## config.mk

```make
export PLATFORM = asap7
export DESIGN_NAME = game_scan_timing_flat
export DESIGN_NICKNAME = d
export VERILOG_FILES = /design/src/rtl/game_scan_if.sv /design/src/rtl/game_scan_timing.sv /design/src/flat_wrapper.sv
export SDC_FILE = /design/constraint.sdc
export NUM_CORES = 1
export LEC_CHECK = 0
export BUFFER_PORTS_ARGS = -buffer_cell BUFx4_ASAP7_75t_R
export CORE_ASPECT_RATIO = 0.6
export CORE_MARGIN = 1.5
export CORE_UTILIZATION = 49
export CORNER = TC
export CTS_BUF_LIST = BUFx8_ASAP7_75t_R
export DETAILED_ROUTE_END_ITERATION = 8
export GPL_TIMING_DRIVEN = 0
export PLACE_DENSITY = 0.82
export SYNTH_ARGS = -nofsm -noshare
export SYNTH_HDL_FRONTEND = slang
export SYNTH_SLANG_ARGS = --single-unit
```

## constraint.sdc

```tcl
# times in ps, capacitances in fF
create_clock -name vga_pix_clk -period 351 [get_ports vga_pix_clk]
set_input_delay 52.65 -clock vga_pix_clk [delete_from_list [all_inputs] [get_ports vga_pix_clk]]
set_output_delay 52.65 -clock vga_pix_clk [all_outputs]
set_load 1 [all_outputs]
```

## src/rtl/game_scan_if.sv

```systemverilog
// Beam/strobe bundle from game_scan_timing to its consumer.
// The frame_cnt signal exists only when GAME_SCAN_FRAME_CNT_EN is defined.
interface game_scan_if;
    logic       hsync;
    logic       vsync;
    logic [7:0] sx;
    logic [8:0] sy;
    logic       display_enabled;
    logic       game_pix_stb;
    logic       frame_stb;
`ifdef GAME_SCAN_FRAME_CNT_EN
    logic [15:0] frame_cnt;

    modport master (
        output hsync, vsync, sx, sy, display_enabled, game_pix_stb, frame_stb,
        output frame_cnt
    );
    modport slave (
        input hsync, vsync, sx, sy, display_enabled, game_pix_stb, frame_stb,
        input frame_cnt
    );
`else
    modport master (
        output hsync, vsync, sx, sy, display_enabled, game_pix_stb, frame_stb
    );
    modport slave (
        input hsync, vsync, sx, sy, display_enabled, game_pix_stb, frame_stb
    );
`endif
endinterface

```

## src/rtl/game_scan_timing.sv

```systemverilog
// VGA raster generator mapped onto a centred, integer-upscaled game window.
// Produces hsync/vsync plus game beam coordinates and strobes, all registered
// one clock after the raster position they describe.
// Optional macro GAME_SCAN_FRAME_CNT_EN adds a 16-bit frame counter output.
module game_scan_timing #(
    parameter int unsigned H_VISIBLE = 640,
    parameter int unsigned H_FRONT   = 16,
    parameter int unsigned H_SYNC    = 96,
    parameter int unsigned H_BACK    = 48,
    parameter int unsigned V_VISIBLE = 480,
    parameter int unsigned V_FRONT   = 10,
    parameter int unsigned V_SYNC    = 2,
    parameter int unsigned V_BACK    = 33,
    parameter int unsigned GAME_W    = 224,
    parameter int unsigned GAME_H    = 288,
    parameter int unsigned SCALE     = 1
) (
    input  logic         vga_pix_clk,
    input  logic         rst_n,
    game_scan_if.master  scan
);

    localparam int unsigned H_TOTAL   = H_VISIBLE + H_FRONT + H_SYNC + H_BACK;
    localparam int unsigned V_TOTAL   = V_VISIBLE + V_FRONT + V_SYNC + V_BACK;
    localparam int unsigned H_OFFSET  = (H_VISIBLE - GAME_W * SCALE) / 2;
    localparam int unsigned V_OFFSET  = (V_VISIBLE - GAME_H * SCALE) / 2;
    localparam int unsigned H_WIN_END = H_OFFSET + GAME_W * SCALE;
    localparam int unsigned V_WIN_END = V_OFFSET + GAME_H * SCALE;
    localparam int unsigned HS_START  = H_VISIBLE + H_FRONT;
    localparam int unsigned HS_END    = HS_START + H_SYNC;
    localparam int unsigned VS_START  = V_VISIBLE + V_FRONT;
    localparam int unsigned VS_END    = VS_START + V_SYNC;
    localparam int unsigned HC_W      = $clog2(H_TOTAL);
    localparam int unsigned VC_W      = $clog2(V_TOTAL);
    localparam int unsigned SUB_W     = (SCALE > 1) ? $clog2(SCALE) : 1;
    localparam int unsigned SX_W      = 8;
    localparam int unsigned SY_W      = 9;
    localparam int unsigned FC_W      = 16;

    // Raster and sub-pixel state, describing the current physical position
    logic [HC_W-1:0]  hc_q, hc_d;
    logic [VC_W-1:0]  vc_q, vc_d;
    logic [SUB_W-1:0] subx_q, subx_d;
    logic [SUB_W-1:0] suby_q, suby_d;
    logic [SX_W-1:0]  gx_q, gx_d;
    logic [SY_W-1:0]  gy_q, gy_d;

    // Registered outputs
    logic            hsync_q, hsync_d;
    logic            vsync_q, vsync_d;
    logic [SX_W-1:0] sx_q, sx_d;
    logic [SY_W-1:0] sy_q, sy_d;
    logic            de_q, de_d;
    logic            pix_stb_q, pix_stb_d;
    logic            frame_stb_q, frame_stb_d;

    logic line_end;
    logic in_win_x;
    logic in_win_y;

    // Raster counters and sub-pixel / game-pixel tracking for the next position
    always_comb begin
        hc_d   = hc_q;
        vc_d   = vc_q;
        subx_d = subx_q;
        suby_d = suby_q;
        gx_d   = gx_q;
        gy_d   = gy_q;

        line_end = (hc_q == HC_W'(H_TOTAL - 1));
        in_win_x = (hc_q >= HC_W'(H_OFFSET)) && (hc_q < HC_W'(H_WIN_END));
        in_win_y = (vc_q >= VC_W'(V_OFFSET)) && (vc_q < VC_W'(V_WIN_END));

        if (line_end) begin
            hc_d = '0;
            vc_d = (vc_q == VC_W'(V_TOTAL - 1)) ? '0 : vc_q + VC_W'(1);
        end else begin
            hc_d = hc_q + HC_W'(1);
        end

        // Horizontal: restart at the window's left edge, step inside it
        if (hc_d == HC_W'(H_OFFSET)) begin
            subx_d = '0;
            gx_d   = '0;
        end else if (in_win_x) begin
            if (subx_q == SUB_W'(SCALE - 1)) begin
                subx_d = '0;
                if (gx_q != SX_W'(GAME_W - 1)) begin
                    gx_d = gx_q + SX_W'(1);
                end
            end else begin
                subx_d = subx_q + SUB_W'(1);
            end
        end

        // Vertical: only moves on line ends; restart at the window's top edge
        if (line_end) begin
            if (vc_d == VC_W'(V_OFFSET)) begin
                suby_d = '0;
                gy_d   = '0;
            end else if (in_win_y) begin
                if (suby_q == SUB_W'(SCALE - 1)) begin
                    suby_d = '0;
                    if (gy_q != SY_W'(GAME_H - 1)) begin
                        gy_d = gy_q + SY_W'(1);
                    end
                end else begin
                    suby_d = suby_q + SUB_W'(1);
                end
            end
        end
    end

    // Output decode of the current position, registered below
    always_comb begin
        hsync_d     = 1'b1;
        vsync_d     = 1'b1;
        de_d        = 1'b0;
        sx_d        = '0;
        sy_d        = '0;
        pix_stb_d   = 1'b0;
        frame_stb_d = 1'b0;

        if ((hc_q >= HC_W'(HS_START)) && (hc_q < HC_W'(HS_END))) begin
            hsync_d = 1'b0;
        end
        if ((vc_q >= VC_W'(VS_START)) && (vc_q < VC_W'(VS_END))) begin
            vsync_d = 1'b0;
        end

        de_d = in_win_x && in_win_y;
        if (de_d) begin
            sx_d      = gx_q;
            sy_d      = gy_q;
            pix_stb_d = (subx_q == '0) && (suby_q == '0);
        end
        frame_stb_d = (hc_q == HC_W'(H_OFFSET)) && (vc_q == VC_W'(V_OFFSET));
    end

    // State and output registers
    always_ff @(posedge vga_pix_clk or negedge rst_n) begin
        if (!rst_n) begin
            hc_q        <= '0;
            vc_q        <= '0;
            subx_q      <= '0;
            suby_q      <= '0;
            gx_q        <= '0;
            gy_q        <= '0;
            hsync_q     <= 1'b1;
            vsync_q     <= 1'b1;
            sx_q        <= '0;
            sy_q        <= '0;
            de_q        <= 1'b0;
            pix_stb_q   <= 1'b0;
            frame_stb_q <= 1'b0;
        end else begin
            hc_q        <= hc_d;
            vc_q        <= vc_d;
            subx_q      <= subx_d;
            suby_q      <= suby_d;
            gx_q        <= gx_d;
            gy_q        <= gy_d;
            hsync_q     <= hsync_d;
            vsync_q     <= vsync_d;
            sx_q        <= sx_d;
            sy_q        <= sy_d;
            de_q        <= de_d;
            pix_stb_q   <= pix_stb_d;
            frame_stb_q <= frame_stb_d;
        end
    end

    assign scan.hsync           = hsync_q;
    assign scan.vsync           = vsync_q;
    assign scan.sx              = sx_q;
    assign scan.sy              = sy_q;
    assign scan.display_enabled = de_q;
    assign scan.game_pix_stb    = pix_stb_q;
    assign scan.frame_stb       = frame_stb_q;

`ifdef GAME_SCAN_FRAME_CNT_EN
    logic [FC_W-1:0] frame_cnt_q, frame_cnt_d;

    // Counts frames on the same edge that raises frame_stb
    always_comb begin
        frame_cnt_d = frame_cnt_q;
        if (frame_stb_d) begin
            frame_cnt_d = frame_cnt_q + FC_W'(1);
        end
    end

    // Frame counter register
    always_ff @(posedge vga_pix_clk or negedge rst_n) begin
        if (!rst_n) begin
            frame_cnt_q <= '0;
        end else begin
            frame_cnt_q <= frame_cnt_d;
        end
    end

    assign scan.frame_cnt = frame_cnt_q;
`endif

endmodule

```

## src/flat_wrapper.sv

```systemverilog
// flat-port wrapper written by rule: the top's interface ports become plain ports
module game_scan_timing_flat 
#(
    parameter int unsigned H_VISIBLE = 640,
    parameter int unsigned H_FRONT   = 16,
    parameter int unsigned H_SYNC    = 96,
    parameter int unsigned H_BACK    = 48,
    parameter int unsigned V_VISIBLE = 480,
    parameter int unsigned V_FRONT   = 10,
    parameter int unsigned V_SYNC    = 2,
    parameter int unsigned V_BACK    = 33,
    parameter int unsigned GAME_W    = 224,
    parameter int unsigned GAME_H    = 288,
    parameter int unsigned SCALE     = 1
)
  (vga_pix_clk, rst_n, scan_hsync, scan_vsync, scan_sx, scan_sy, scan_display_enabled, scan_game_pix_stb, scan_frame_stb);
  game_scan_if scan_i ();
  input  logic vga_pix_clk;
  input  logic rst_n;
  output wire logic [$bits(scan_i.hsync)-1:0] scan_hsync;
  output wire logic [$bits(scan_i.vsync)-1:0] scan_vsync;
  output wire logic [$bits(scan_i.sx)-1:0] scan_sx;
  output wire logic [$bits(scan_i.sy)-1:0] scan_sy;
  output wire logic [$bits(scan_i.display_enabled)-1:0] scan_display_enabled;
  output wire logic [$bits(scan_i.game_pix_stb)-1:0] scan_game_pix_stb;
  output wire logic [$bits(scan_i.frame_stb)-1:0] scan_frame_stb;
  assign scan_hsync = scan_i.hsync;
  assign scan_vsync = scan_i.vsync;
  assign scan_sx = scan_i.sx;
  assign scan_sy = scan_i.sy;
  assign scan_display_enabled = scan_i.display_enabled;
  assign scan_game_pix_stb = scan_i.game_pix_stb;
  assign scan_frame_stb = scan_i.frame_stb;
  game_scan_timing #(.H_VISIBLE(H_VISIBLE), .H_FRONT(H_FRONT), .H_SYNC(H_SYNC), .H_BACK(H_BACK), .V_VISIBLE(V_VISIBLE), .V_FRONT(V_FRONT), .V_SYNC(V_SYNC), .V_BACK(V_BACK), .GAME_W(GAME_W), .GAME_H(GAME_H), .SCALE(SCALE)) u_core (.vga_pix_clk(vga_pix_clk), .rst_n(rst_n), .scan(scan_i));
endmodule
```

==> results.rst, run 1 <==
.. list-table::
   :header-rows: 1

   * - Metric
     - Value
   * - Sequential cell area fraction in the yosys report
     - 53.9%
   * - Residual antenna-violating net count after detailed routing
     - 0
   * - Asr flop ratio synth
     - 100%
   * - Wirelength per Cell
     - 1.59 um
   * - Power density normalized to cell area
     - 6020 nW/um^2
   * - Post-route setup slack
     - -27.1 ps
   * - Die height
     - 10.1 um
   * - Routability congestion estimate
     - 0.495
   * - Max-slew violation count
     - 0
   * - Area share of the leading cell type in the synthesized netlist
     - 53.9%
   * - DP Wirelength
     - 467 um
   * - CTS Hold Buffers Added
     - 0
   * - IR drop worst, VDD
     - 2.66 mV
   * - Total wirelength of the detailed-routed design
     - 663 um
   * - Cell taking the most area after synthesis
     - DFFASRHQNx1
   * - DR iter-0 viols
     - 85
   * - Synthesis warning total
     - 1
   * - Via count of the first global-routing pass
     - 2,352
   * - Maximum clock path buffer count
     - 2
   * - Count of H-tree levels built during CTS
     - 3
   * - Average instance area after synthesis
     - 0.158 sq um
   * - FP Rows
     - 25
   * - Total number of vias
     - 2,588
   * - Critical setup path kind
     - register to register
   * - Final period util
     - 108%
   * - Insertion delay to the later sink of the worst-skew pair
     - 54 ps
   * - Largest net degree at the start of global routing
     - 59
   * - Worst setup EP type
     - register
   * - Number of distinct library cells after synthesis
     - 30
   * - Top flip-flop cell by instance count after synthesis
     - DFFASRHQNx1
   * - Clock sink count
     - 58
   * - Starting density of the core
     - 51.6%
   * - Outcome
     - finished with violations
   * - Global router's overall resource usage
     - 5.87%
   * - Hold WC Path Type
     - primary input to async pin
   * - Placed Cells
     - 388
   * - Least-Margin Pin Slew
     - 167 ps
   * - Mapped Area
     - 40.8 sq um
   * - Fmax
     - 2.64 GHz
   * - Launch instance of the worst register-to-register path
     - u_core.hc_q[8]$_DFF_PN0_
   * - Setup repair after global routing missed its margin
     - true
   * - Die Outline Area
     - 149 sq um
   * - Synth Register Bits
     - 58
   * - Worst relative slew slack
     - 47.7%
   * - Reg-to-Reg End
     - u_core.gy_q[7]$_DFFE_PN0P_
   * - Clock tree root driver cell
     - BUFx8
   * - Input/output buffers
     - 23
   * - Cell Count, Final, Fillers Out
     - 417
   * - CTS tree
     - done
   * - Number of cells on the worst reg-to-reg path
     - 9
   * - First-pass GRT wire length
     - 1090 um
   * - Ratio of cells with drive above 1 in the final layout
     - 32.2%
   * - Failing checks
     - negative setup slack
   * - DIE WIDTH
     - 14.8 um
   * - Shortest period the worst path allows
     - 378 ps
   * - Count of inserted antenna diode cells
     - 0
   * - Number of I/O pins
     - 24
   * - Maximum fanout encountered on the critical timing path
     - 9
   * - Total number of nets in the final design
     - 364
   * - Max-cap check violation count
     - 0
   * - Final clock skew
     - 3.62 ps
   * - Clock slew at the register clock pins of the worst setup and hold paths
     - 14 ps
   * - First drt pass iteration count
     - 4
   * - Sum of overflow across all layers after global routing
     - 0
   * - Post-route setup TNS
     - -221 ps
   * - Sort of element at the start of the critical path
     - register
   * - Leak Pwr
     - 41.7 nW
   * - Required time of the worst setup path
     - 398 ps
   * - Final setup violation count
     - 9
   * - Most frequent cells in the layout
     - DFFASRHQNx1 (58), TIEHIx1 (58), INVx1 (37)
   * - Worst reg-to-reg setup slack
     - -27 ps
   * - Worst EP arrival
     - 425 ps
   * - Post-route DRC
     - 0
   * - Total count of hold-check failures in the final report
     - 0
   * - Cell types with the largest area share after synthesis
     - DFFASRHQNx1 (54%), XOR2x2 (4.3%), INVx1 (4.0%), NOR2x1 (3.9%), XNOR2x2 (3.1%)
   * - Total CTS buffers
     - 9
   * - Via density per instance
     - 6.21
   * - Core area
     - 79.1 sq um
   * - Count of mapped cells out of synthesis
     - 258
   * - Area added between synthesis and finish
     - 24.0%
how the worst max path moves through the flow:
stage	from	to	cells past startpoint
finish	u_core.hc_q[8]$_DFF_PN0_	u_core.gy_q[7]$_DFFE_PN0P_	9
CTS	u_core.hc_q[8]$_DFF_PN0_	u_core.gy_q[7]$_DFFE_PN0P_	9
detailed placement	u_core.hc_q[8]$_DFF_PN0_	u_core.gy_q[7]$_DFFE_PN0P_	9
global route	u_core.hc_q[8]$_DFF_PN0_	u_core.gy_q[7]$_DFFE_PN0P_	9
floorplan	u_core.hc_q[8]$_DFF_PN0_	u_core.gy_q[7]$_DFFE_PN0P_	9
global placement	u_core.hc_q[8]$_DFF_PN0_	u_core.gy_q[7]$_DFFE_PN0P_	9
logic make-up (layout without fill, tap and decap cells):
logic type	Yosys count	after routing	synth area share, %
buffers and inverters	47	99	5.97
and+or+nand+nor	109	109	25.6
AOI/OAI and AO/OA	23	23	6.57
xor gates and xnor gates	20	20	7.90
DFF	58	58	53.9
other	1	58	0.107
power breakdown:
part           internal, W  leakage, nW   total (W)  switching, W
clock             0.000104         2.95    0.000186     0.0000819
combinational  0.000000286         30.3  0.00000856    0.00000825
sequential        0.000111         8.47    0.000111             0
total             0.000215         41.7    0.000305     0.0000901
stage by stage:
stage / area [sq um] / hold WS [ps] / util (%) / total power (W) / worst slack (ps)
2_1_floorplan: 43.3 / 26.0 / - / 0.000118 / -38.6
3_3_place_gp: 47.1 / 64.0 / 59.6 / 0.000122 / -61.1
4_1_cts: 50.4 / 28.1 / 63.8 / 0.000307 / -28.9
6_report: 50.6 / 17.4 / 64.0 / 0.000305 / -27.1
5_1_grt: 50.6 / 24.1 / 64.0 / 0.000314 / -34.7
3_5_place_dp: 47.1 / 65.7 / 59.6 / 0.000122 / -60.6
Yosys cell counts (5+ instances only):
cell type / count
AND2x2: 8
OR5x1: 9
OR2x2: 7
AND3x1: 13
DFFASRHQNx1: 58
OR4x1: 10
INVx1: 37
OA21x2: 5
XNOR2x2: 8
BUFx2: 6
OAI21x1: 9
OR3x1: 14
XOR2x2: 11
NAND2x1: 13
NOR2x1: 18
AND3x2: 5
AND4x1: 5
layout make-up:
type                    instances  area, sq um
plain buffers                   9        0.773
clock inverters                 6        0.496
flip-flops and latches         58         22.0
tie cells                      58         2.54
inverters                      38         1.68
repair buffers                 36         3.48
well taps                      50         1.46
multi-input cells             152         16.5
fillers                       401         28.5
clock buffers                  10         1.75
critical path: stages (launching register included):
cell	delay (ps)
DFFASRHQNx1	63
OR2x2	29
OR5x1	43
BUFx3	25
OR2x6	30
OR5x1	50
OA211x2	43
OR5x1	42
BUFx6f	24
AND3x2	20
metal layers:
metal,up-vias,track usage (%),wire [um]
M7,-,0,0
M6,0,0,0
M5,0,1.71,10
M4,15,2.63,62
M3,142,10.8,318
M2,1432,13.7,272
M1,999,-,-
state kept, by name, summed over array words and instances, names as in the netlist:
register / count
u_core.scan.hsync: 1
u_core.hc_q: 10
u_core.scan.display_enabled: 1
u_core.scan.sy: 9
u_core.scan.sx: 8
u_core.scan.vsync: 1
u_core.gy_q: 9
u_core.scan.frame_stb: 1
u_core.gx_q: 8
u_core.vc_q: 10
what timing repair did:
action                                  CTS  global route
resized for setup                         4             0
setup buffers                            11             2
pin swaps                                 2             2
endpoints found under the setup margin   17            10
hold endpoints to repair                  0             0
(Power assumes the default switching activity.)
==> run 2: changes to the inputs <==
Settings changed: ABC_AREA from default to 1, PLACE_DENSITY 0.82 to 0.81.
==> results.rst, run 2 <==
.. list-table::
   :header-rows: 1

   * - Metric
     - Value
   * - CP max stage cell
     - DFFASRHQNx1 (unchanged)
   * - Combinational share of power
     - 2.8% (about the same)
   * - Via density per instance
     - 6.10 (was 6.21)
   * - CP max stage delay
     - 80 ps (was 63 ps)
   * - Outcome
     - completed (was finished with violations)
   * - Asr flop ratio synth
     - 100% (unchanged)
   * - Most common cell in the netlist
     - INVx1 (was DFFASRHQNx1)
   * - Maximum clock path buffer count
     - 2 (unchanged)
   * - Internal power component
     - 0.000209 W (was 0.000215 W)
   * - Average instance area after synthesis
     - 0.145 sq um (was 0.158 sq um)
   * - Mapped Area
     - 54.4 sq um (was 40.8 sq um)
   * - Final clock skew
     - 3.37 ps (was 3.62 ps)
   * - Sort of element at the start of the critical path
     - register (unchanged)
   * - Clock slew at the register clock pins of the worst setup and hold paths
     - 16 ps (was 14 ps)
   * - Top Usage Layer GRT
     - M2 (unchanged)
   * - Cell types with the largest area share after synthesis
     - DFFASRHQNx1 (40%), NOR2x1 (5.6%), INVx1 (5.3%), XOR2x2 (5.3%), NAND3x1 (4.7%) (was DFFASRHQNx1 (54%), XOR2x2 (4.3%), INVx1 (4.0%), NOR2x1 (3.9%), XNOR2x2 (3.1%))
   * - Post-route setup slack
     - 3.27 ps (was -27.1 ps)
   * - Die height
     - 11.2 um (was 10.1 um)
   * - Synth Register Bits
     - 58 (unchanged)
   * - Wirelength per Cell
     - 1.60 um (was 1.59 um)
   * - Critical setup path kind
     - register to register (unchanged)
   * - Clock sink count
     - 58 (unchanged)
   * - Count of H-tree levels built during CTS
     - 3 (unchanged)
   * - Maximum fanout encountered on the critical timing path
     - 6 (was 9)
   * - Least-Margin Pin Slew
     - 151 ps (was 167 ps)
   * - Most frequent cells in the layout
     - INVx1 (65), DFFASRHQNx1 (58), TIEHIx1 (58) (was DFFASRHQNx1 (58), TIEHIx1 (58), INVx1 (37))
   * - Global router's overall resource usage
     - 6.14% (was 5.87%)
   * - Routability congestion estimate
     - 0.567 (was 0.495)
   * - Top flip-flop cell by instance count after synthesis
     - DFFASRHQNx1 (unchanged)
   * - Number of distinct library cells after synthesis
     - 36 (was 30)
   * - Via count of the first global-routing pass
     - 3,162 (was 2,352)
   * - Worst setup EP type
     - register (unchanged)
   * - Die Outline Area
     - 185 sq um (was 149 sq um)
   * - Switching fraction of total power
     - 31.6% (was 29.6%)
   * - CTS Hold Buffers Added
     - 0 (unchanged)
   * - Worst EP arrival
     - 382 ps (was 425 ps)
   * - Total wirelength of the detailed-routed design
     - 906 um (was 663 um)
   * - Count of inserted antenna diode cells
     - 0 (unchanged)
   * - FP Rows
     - 29 (was 25)
   * - Worst slack, placed
     - -82.6 ps (was -60.6 ps)
   * - Synthesis warning total
     - 1 (unchanged)
   * - Power share of the clock group
     - 61.0% (was 60.8%)
   * - M4 Track Usage GR
     - 2.34% (was 2.63%)
   * - Insertion delay to the later sink of the worst-skew pair
     - 53 ps (was 54 ps)
   * - Leading cell type in the layout, fill and taps excluded
     - INVx1
   * - Sequential cell area fraction in the yosys report
     - 40.4% (was 53.9%)
   * - Net switching power
     - 0.0000966 W (was 0.0000901 W)
   * - Post-route DRC
     - 0 (unchanged)
   * - Largest net degree at the start of global routing
     - 59 (unchanged)
   * - Cell Count, Final, Fillers Out
     - 568 (was 417)
   * - DIE WIDTH
     - 16.6 um (was 14.8 um)
   * - Ratio of cells with drive above 1 in the final layout
     - 32.9% (was 32.2%)
   * - Worst relative slew slack
     - 52.8% (was 47.7%)
   * - Sum of overflow across all layers after global routing
     - 0 (unchanged)
   * - Shortest period the worst path allows
     - 348 ps (was 378 ps)
   * - Total number of vias
     - 3,464 (was 2,588)
   * - Flop pwr share
     - 36.2% (was 36.3%)
   * - Power density normalized to cell area
     - 4560 nW/um^2 (was 6020 nW/um^2)
   * - Setup repair after global routing missed its margin
     - true (unchanged)
   * - Total count of hold-check failures in the final report
     - 0 (unchanged)
   * - M2 track demand over resource in global routing
     - 15.5% (was 13.7%)
   * - Placed Cells
     - 514 (was 388)
   * - Hold WC Path Type
     - primary input to async pin (unchanged)
   * - Final period util
     - 99.1% (was 108%)
   * - First-pass GRT wire length
     - 1490 um (was 1090 um)
   * - Input/output buffers
     - 23 (unchanged)
   * - Clock tree root driver cell
     - BUFx8 (unchanged)
   * - Biggest registers after layout
     - u_core.hc_q: 10 flops, u_core.vc_q: 10 flops (unchanged)
   * - Required time of the worst setup path
     - 385 ps (was 398 ps)
   * - Number of I/O pins
     - 24 (unchanged)
   * - Max-slew violation count
     - 0 (unchanged)
   * - DR iter-0 viols
     - 62 (was 85)
   * - Area share of the leading cell type in the synthesized netlist
     - 40.4% (was 53.9%)
   * - Residual antenna-violating net count after detailed routing
     - 0 (unchanged)
   * - Worst reg-to-reg setup slack
     - 3 ps (was -27 ps)
   * - Total chip power
     - 0.000306 W (was 0.000305 W)
   * - Starting density of the core
     - 51.3% (was 51.6%)
   * - Core area
     - 106 sq um (was 79.1 sq um)
   * - CTS tree
     - done (unchanged)
   * - Total number of nets in the final design
     - 507 (was 364)
   * - M3 routing resource usage after global routing
     - 11.0% (was 10.8%)
   * - Final setup violation count
     - 0 (was 9)
   * - Leak Pwr
     - 64.1 nW (was 41.7 nW)
   * - Cell taking the most area after synthesis
     - DFFASRHQNx1 (unchanged)
   * - Area added between synthesis and finish
     - 23.2% (was 24.0%)
   * - Max-cap check violation count
     - 0 (unchanged)
   * - Cell-by-cell listing of the critical path
     - NOR2x2 -> BUFx3 -> AOI21x1 -> NOR2x1 -> OAI21x1 -> OAI21x1 -> NOR2x2 -> NAND2x2 -> NOR2x2 -> AOI21x1 -> BUFx6f -> OAI21x1 -> NAND2x2 (was OR2x2 -> OR5x1 -> BUFx3 -> OR2x6 -> OR5x1 -> OA211x2 -> OR5x1 -> BUFx6f -> AND3x2)
   * - Count of mapped cells out of synthesis
     - 376 (was 258)
   * - Most used standard cells in the synthesized netlist
     - INVx1 (66), DFFASRHQNx1 (58), NOR2x1 (35) (was DFFASRHQNx1 (58), INVx1 (37), NOR2x1 (18))
   * - IR drop worst, VDD
     - 1.98 mV (was 2.66 mV)
   * - First drt pass iteration count
     - 2 (was 4)
   * - DP Wirelength
     - 648 um (was 467 um)
   * - Fmax
     - 2.88 GHz (was 2.64 GHz)
   * - Total CTS buffers
     - 9 (unchanged)
run 2: cell count changes in the layout (fill, tap and decap cells not counted), moves of 10 or more:
cell	change
INVx1	+28
AOI21x1	+18
NOR2x1	+17
BUFx3	+16
NAND2x2	+16
NAND3x1	+16
AND3x1	+15
OAI21x1	+12
NOR2x2	+10
OR3x1	-10
run 2: worst max-delay path, delay by kind of cell (launching register included):
kind                   cells  cell delay, ps
AO/OA/AOI/OAI              5              83
flip-flops                 1              80
buffers and inverters      2              52
AND/OR/NAND/NOR            6             109
run 2: through the flow:
step	TNS, ps	utilization (%)	instance area [sq um]	hold slack (ps)
floorplan	-325	-	56.9	26.0
detailed placement	-739	57.4	60.9	59.9
global route	-45.4	63.2	67.0	23.6
CTS	0	61.6	65.4	26.5
global placement	-693	57.4	60.9	58.8
finish	0	63.2	67.0	19.9
run 2: worst paths after layout:
path	from	endpoint	cells after the start
setup / recovery	u_core.vc_q[1]$_DFF_PN0_	u_core.gy_q[4]$_DFFE_PN0P_	13
hold / removal	rst_n	u_core.scan.sy[1]$_DFF_PN0_	1
setup reg to reg	u_core.vc_q[1]$_DFF_PN0_	u_core.gy_q[4]$_DFFE_PN0P_	13
hold reg to reg	u_core.gx_q[3]$_DFFE_PN0P_	u_core.scan.sx[3]$_DFF_PN0_	2
max in group asynchronous	rst_n	u_core.scan.vsync$_DFF_PN1_	1
min in group vga_pix_clk	u_core.gx_q[3]$_DFFE_PN0P_	u_core.scan.sx[3]$_DFF_PN0_	2
run 2: per-layer routing:
| metal | wire, um | share of wire, % |
|---|---|---|
| M2 | 394 | 43 |
| M3 | 419 | 46 |
| M4 | 82 | 9.1 |
| M5 | 9 | 0.99 |
| M6 | 0 | 0 |
| M7 | 0 | 0 |
run 2: power by group through the flow:
| stage | Clock (W) | Combinational, W | Sequential, W |
|---|---|---|---|
| 6_report | 0.000186 | 0.00000859 | 0.000111 |
| 5_1_grt | 0.000195 | 0.00000947 | 0.000111 |
| 4_1_cts | 0.000188 | 0.00000837 | 0.000111 |
| 3_5_place_dp | 0 | 0.00000835 | 0.000113 |
| 3_3_place_gp | 0 | 0.00000833 | 0.000113 |
| 2_1_floorplan | 0 | 0.00000436 | 0.000114 |
run 2: logic make-up (layout without fill, tap and decap cells):
kind of cell / Yosys count / after routing / share of synthesized area (%)
other: 1 / 58 / 0.0804
AOI/OAI and AO/OA: 52 / 52 / 10.7
DFF: 58 / 58 / 40.4
xor gates and xnor gates: 20 / 20 / 5.90
buffers and inverters: 88 / 165 / 10.3
and+or+nand+nor: 157 / 157 / 32.6
run 2: repair_timing:
action | in CTS | in global routing
setup buffers | 21 | 17
endpoints found under the hold margin | 0 | 0
endpoints found under the setup margin | 10 | 16
gates resized for setup | 2 | 2
pin swaps | 11 | 20
run 2: area by class of cell:
| class | instances | area (sq um) |
|---|---|---|
| Fill cell | 504 | 39.1 |
| Timing Repair Buffer | 61 | 6.08 |
| Tap cell | 58 | 1.69 |
| Multi-Input combinational cell | 229 | 26.9 |
| Sequential cell | 58 | 22.0 |
| Clock inverter | 7 | 0.656 |
| Buffer | 14 | 2.17 |
| Clock buffer | 9 | 1.57 |
| Tie cell | 58 | 2.54 |
| Inverter | 74 | 3.43 |
